File: config.mk
export PLATFORM = ihp-sg13g2
export DESIGN_NAME = jtag_reg_bridge
export DESIGN_NICKNAME = d
export VERILOG_FILES = /design/src/rtl/jtag_bridge_pkg.sv /design/src/rtl/jtag_dr_shifter.sv /design/src/rtl/jtag_reg_bridge.sv
export SDC_FILE = /design/constraint.sdc
export NUM_CORES = 1
export LEC_CHECK = 0
export BUFFER_PORTS_ARGS = -buffer_cell sg13g2_buf_2
export CAP_MARGIN = 20
export CORE_MARGIN = 20
export CORE_UTILIZATION = 60
export DETAILED_ROUTE_END_ITERATION = 16
export GPL_ROUTABILITY_DRIVEN = 0
export GPL_TIMING_DRIVEN = 0
export PLACE_DENSITY = 0.9
export SLEW_MARGIN = 20
export SYNTH_ARGS = -nofsm -noshare
export SYNTH_HDL_FRONTEND = slang
export SYNTH_SLANG_ARGS = --single-unit
File: constraint.sdc
create_clock -name tckutap -period 4.1 [get_ports tckutap]
set_input_delay 0.41 -clock tckutap [delete_from_list [all_inputs] [get_ports tckutap]]
set_output_delay 0.41 -clock tckutap [all_outputs]
set_load 0.02 [all_outputs]
File: src/rtl/jtag_bridge_pkg.sv
// Shared types and status-word bit offsets for the JTAG-to-register-bus bridge.
package jtag_bridge_pkg;

  typedef enum logic [0:0] {
    StIdle = 1'b0,
    StReq  = 1'b1
  } bridge_state_e;

  // Status flag positions, counted upward from DATA_W inside the captured word.
  localparam int unsigned ST_DONE = 0;
  localparam int unsigned ST_ERR  = 1;
  localparam int unsigned ST_OVR  = 2;

endpackage

File: src/rtl/jtag_dr_shifter.sv
// JTAG data register: parallel capture, LSB-first shift, and a falling-edge TDO flop.
module jtag_dr_shifter #(
  parameter int unsigned WIDTH = 8
) (
  input  logic             clk_i,
  input  logic             rst_i,
  input  logic             sel_i,
  input  logic             capture_i,
  input  logic             shift_i,
  input  logic             tdi_i,
  input  logic [WIDTH-1:0] capture_data_i,
  output logic [WIDTH-1:0] dr_o,
  output logic             tdo_o
);

  logic [WIDTH-1:0] dr_d, dr_q;
  logic             tdo_q;

  // Capture has priority over shift when both strobes are seen together.
  always_comb begin
    dr_d = dr_q;
    if (sel_i && capture_i) begin
      dr_d = capture_data_i;
    end else if (sel_i && shift_i) begin
      dr_d = {tdi_i, dr_q[WIDTH-1:1]};
    end
  end

  always_ff @(posedge clk_i or posedge rst_i) begin
    if (rst_i) begin
      dr_q <= '0;
    end else begin
      dr_q <= dr_d;
    end
  end

  always_ff @(negedge clk_i or posedge rst_i) begin
    if (rst_i) begin
      tdo_q <= 1'b0;
    end else begin
      tdo_q <= dr_q[0];
    end
  end

  assign dr_o  = dr_q;
  assign tdo_o = tdo_q;

endmodule

File: src/rtl/jtag_reg_bridge.sv
// USER1 data register to single-outstanding req/ack register-bus master, clocked by TCK.
module jtag_reg_bridge
  import jtag_bridge_pkg::*;
#(
  parameter int unsigned ADDR_W  = 8,
  parameter int unsigned DATA_W  = 16,
  parameter int unsigned TIMEOUT = 16
) (
  input  logic              tckutap,
  input  logic              reset,
  input  logic              sel,
  input  logic              captureuser,
  input  logic              shiftuser,
  input  logic              updateuser,
  input  logic              tdiutap,
  output logic              tdo,
  output logic              bus_req,
  output logic              bus_we,
  output logic [ADDR_W-1:0] bus_addr,
  output logic [DATA_W-1:0] bus_wdata,
  input  logic [DATA_W-1:0] bus_rdata,
  input  logic              bus_ack
);

  localparam int unsigned DR_W = 1 + ADDR_W + DATA_W;
  localparam int unsigned CntW = $clog2(TIMEOUT);

  bridge_state_e state_d, state_q;
  logic              we_d, we_q;
  logic [ADDR_W-1:0] addr_d, addr_q;
  logic [DATA_W-1:0] wdata_d, wdata_q;
  logic [DATA_W-1:0] rdata_d, rdata_q;
  logic              done_d, done_q;
  logic              err_d, err_q;
  logic              ovr_d, ovr_q;
  logic [CntW-1:0]   cnt_d, cnt_q;

  logic [DR_W-1:0] dr;
  logic [DR_W-1:0] status;
  logic            upd;

  assign upd = sel & updateuser;

  always_comb begin
    status                       = '0;
    status[DR_W-1]               = (state_q == StReq);
    status[DATA_W + ST_DONE]     = done_q;
    status[DATA_W + ST_ERR]      = err_q;
    status[DATA_W + ST_OVR]      = ovr_q;
    status[DATA_W-1:0]           = rdata_q;
  end

  jtag_dr_shifter #(
    .WIDTH(DR_W)
  ) u_dr (
    .clk_i         (tckutap),
    .rst_i         (reset),
    .sel_i         (sel),
    .capture_i     (captureuser),
    .shift_i       (shiftuser),
    .tdi_i         (tdiutap),
    .capture_data_i(status),
    .dr_o          (dr),
    .tdo_o         (tdo)
  );

  always_comb begin
    state_d = state_q;
    we_d    = we_q;
    addr_d  = addr_q;
    wdata_d = wdata_q;
    rdata_d = rdata_q;
    done_d  = done_q;
    err_d   = err_q;
    ovr_d   = ovr_q;
    cnt_d   = cnt_q;
    unique case (state_q)
      StIdle: begin
        if (upd) begin
          we_d    = dr[DR_W-1];
          addr_d  = dr[DATA_W +: ADDR_W];
          wdata_d = dr[DATA_W-1:0];
          done_d  = 1'b0;
          err_d   = 1'b0;
          ovr_d   = 1'b0;
          cnt_d   = '0;
          state_d = StReq;
        end
      end
      StReq: begin
        if (bus_ack) begin
          if (!we_q) begin
            rdata_d = bus_rdata;
          end
          done_d  = 1'b1;
          state_d = StIdle;
        end else if (cnt_q == CntW'(TIMEOUT - 1)) begin
          err_d   = 1'b1;
          done_d  = 1'b0;
          state_d = StIdle;
        end else begin
          cnt_d = cnt_q + 1'b1;
        end
        // A new command while one is in flight is discarded, even on the ack cycle.
        if (upd) begin
          ovr_d = 1'b1;
        end
      end
      default: state_d = StIdle;
    endcase
  end

  always_ff @(posedge tckutap or posedge reset) begin
    if (reset) begin
      state_q <= StIdle;
      we_q    <= 1'b0;
      addr_q  <= '0;
      wdata_q <= '0;
      rdata_q <= '0;
      done_q  <= 1'b0;
      err_q   <= 1'b0;
      ovr_q   <= 1'b0;
      cnt_q   <= '0;
    end else begin
      state_q <= state_d;
      we_q    <= we_d;
      addr_q  <= addr_d;
      wdata_q <= wdata_d;
      rdata_q <= rdata_d;
      done_q  <= done_d;
      err_q   <= err_d;
      ovr_q   <= ovr_d;
      cnt_q   <= cnt_d;
    end
  end

  assign bus_req   = (state_q == StReq);
  assign bus_we    = we_q;
  assign bus_addr  = addr_q;
  assign bus_wdata = wdata_q;

endmodule

# Yosys cells after proc, flatten, opt, wreduce, memory -nomap -nowiden
# Cells that the tools add are included.
[op_classes] add_sub_neg=1 n_eq_ne=7 mux=19 n_bitwise=3 n_reduce_logical=9
[op_table] operator="two-way mux 25 bit" n=2
[op_table] operator="two-way mux 4 bit" n=3
[op_table] operator="two-way mux 1 bit" n=9
[op_table] operator="AND reduction 3 bit" n=3
[op_table] operator="one-hot mux 1 bit (2 select lines)" n=4
[op_table] operator="one-hot mux 4 bit (2 select lines)" n=1
[op_table] operator="inequality test 2 bit (second input constant)" n=3
[op_table] operator="AND reduction 2 bit" n=3
[op_table] operator="adder 4 x 1 -> 4 bit (second input constant)" n=1
[op_table] operator="== test 4 bit (second input constant)" n=1
[op_table] operator="inequality test 2 x 1 -> 1 bit (second input constant)" n=2
[op_table] operator="inequality test 3 x 2 -> 1 bit (second input constant)" n=1
[op_table] operator="logical AND 1 bit" n=2
[op_table] operator="inverter 1 bit" n=2
[op_table] operator="nonzero test 2 bit" n=1
[op_table] operator="bitwise AND 1 bit" n=1
[totals] ff_bits=75 in_bits=24 output_inout_bits=27 wordCells=50

# Longest topological paths before layout
[depth] word_depth=4 depth_mapped=5 ltp_nobuf=3

# By module
# A second synthesis with hierarchy kept.
[hier_totals] cells_unflattened=272 hier_area_um2=5937.9
[modules_own_cells] module="jtag_reg_bridge" n_inst=1 cells_each=129 area_per_inst_um2=3561.6
[modules_own_cells] module="jtag_dr_shifter" n_inst=1 cells_each=143 area_per_inst_um2=2376.3

==> metrics <==
Crit path required time 3.69 ns; Post-synth top cells dfrbpq_1, mux2_1, nand2_1; Worst-path clk slew 0.03 ns; max incr delay on CP 0.17 ns; antenna-violating nets left 0; CTS hold repair buffers 0; insertion delay to the later sink of the worst-skew pair 0.33 ns; Crit. End Element output pin; setup bufs post-CTS 0; unrepaired setup endpoints after global routing false; crit-path leading delay family flip-flops; Yosys cell types 27; kind of critical path register to output pin; post-layout util 76.2%; dpl ws 1.12 ns; global-route usage over all layers 7.44%; final net count 357; status finished, violations left; CTS H-Tree Depth 4; layout cell share with drive strength beyond 1 25.6%; failing checks max-fanout violations; Num CTS Buffers 17; Leakage Power 184 nW; Placed Area 6250 sq um; Sum Neg Setup Slack 0 ns; Die ar. 18700 sq um; Worst Path Arrival 2.63 ns; TritonRoute pass-1 iters 4; Non-Filler Instances 336; Max Root-Sink Buffers 2; Final Worst Setup Slack 1.06 ns; post-synthesis instance total 241; post-route cell area 6670 sq um; FF-to-FF End u_dr.tdo_o; worst-margin pin slew 0.259 ns; global-route wire length before repair 15.3 mm; fillers 340; Area contributors post-synth dfrbpq_1, mux2_1, o21ai_1; Tap Cells 0; yosys warns 1; die width 137 um; Routed WL 9.87 mm; Slowest-stage cell, CP dfrbpq_1; CTS tree built; Worst R2R Start u_dr.dr_o[0]; pwr dens 319 nW/um^2; root buffer cell buf_4; Max-slew headroom 89.7%; max-fanout violation count 1; Initial Utilization 64.3%; Max Clock Skew 0.0131 ns; CORE AREA 8750 sq um; Diodes inserted 0; final hold violation count 0; DP Cell Count 314; Min Hold Slack 0.268 ns; total gr overflow 0; Max Cap Viol 0; DP HPWL 7.49 mm; Worst setup SP type register; initial antenna violation count 0; vias in the first global route 2222; Setup violations, final 0; Worst Hold Class input pin to register; most common cell in the synthesized netlist dfrbpq_1; Final Power 2.13 mW; dominant synthesized flop cell dfrbpq_1; Vias/cell 6.32; r2r setup slk 1.73 ns; register area share after synthesis 65.3%; hold path start bus_rdata[8]; die span in y 137 um; Buffers on Ports 50; WL per Instance 29.4 um; Vias 2125; CP Cell Sequence buf_2; clk sink count 75; R2R depth 0; Layout area overhead 18.5%; IO Pins 51; syn_area_per_cell 23.3 sq um; CP max FO 1; Rows 24; WHS Path Cells 2; DRC 0; Final Max Slew Viols 0; syn nets 265; largest net degree at the start of global routing 17; CTS-repair resized insts 0; number of DRC markers in iteration 0 158; Yosys top cell area share 65.3%; peak supply drop 4.98 mV; Yosys reg bits 75; Synth area leader dfrbpq_1; Syn Std Cell Area 5630 sq um; worst path bufs/invs 1; hold worst-path end rdata_q[8]
==> layer usage <==
metal	track usage, %	vias up	wire length, um	share of wire [%]
Metal2	19.7	954	5380	55
Metal4	0	0	339	3.4
Metal3	11.1	64	4150	42
Metal1	-	1107	-	-
Metal5	0	-	0	0
==> flip-flops by register name, summed over array words and instances (netlist names) <==
register,flops
done_q,1
bus_addr,8
bus_we,1
bus_req,1
bus_wdata,16
u_dr.dr_o,25
ovr_q,1
cnt_q,4
err_q,1
u_dr.tdo_o,1
rdata_q,16
==> placed cells by master (no fill, tap or decap) <==
cell / n
nand3b_1: 2
buf_2: 52
mux2_2: 7
nor2_1: 2
nor2b_2: 1
dfrbpq_1: 75
nor2b_1: 2
and2_1: 6
or2_1: 2
nand2b_1: 1
nor3_1: 2
and4_1: 1
nand2_2: 1
mux2_1: 34
and3_1: 1
a21o_1: 6
buf_1: 28
nand4_1: 3
nand2_1: 26
a21oi_1: 2
buf_4: 6
o21ai_1: 25
inv_1: 12
a221oi_1: 1
nor2_2: 1
a22oi_1: 19
buf_8: 18
==> power breakdown <==
group,internal (mW),switching [mW]
Sequential,1.26,0.0813
Clock,0.298,0.185
Combinational,0.157,0.144
Total,1.71,0.411
==> cell type report <==
cell class	instances	area [sq um]	area share (%)
buffer	14	174	2.61
clock buffer	17	392	5.88
clock inverter	6	32.7	0.490
inverter	6	32.7	0.490
multi-input combinational	145	1740	26.1
sequential	75	3670	55.1
timing repair buffer	73	621	9.31
==> worst max path at each step <==
stage	startpoint	end	slack, ns	depth (start not counted)
after floorplan	reset	u_dr.tdo_o	0.13	1
after global placement	reset	u_dr.tdo_o	-0.30	2
after detailed placement	reset	u_dr.tdo_o	1.12	3
after CTS	u_dr.tdo_o	tdo	1.05	1
after global routing	u_dr.tdo_o	tdo	1.02	1
final	u_dr.tdo_o	tdo	1.06	1
==> kinds of logic (layout without fill, tap and decap cells) <==
kind of cell,count (synthesis),after routing,share of synthesized area [%]
DFF,75,75,65.3
AOI/OAI and AO/OA,53,53,9.63
and+or+nand+nor,51,51,7.84
muxes,41,41,13.4
buffers and inverters,21,116,3.77
Power figures use the tool's default switching activity.
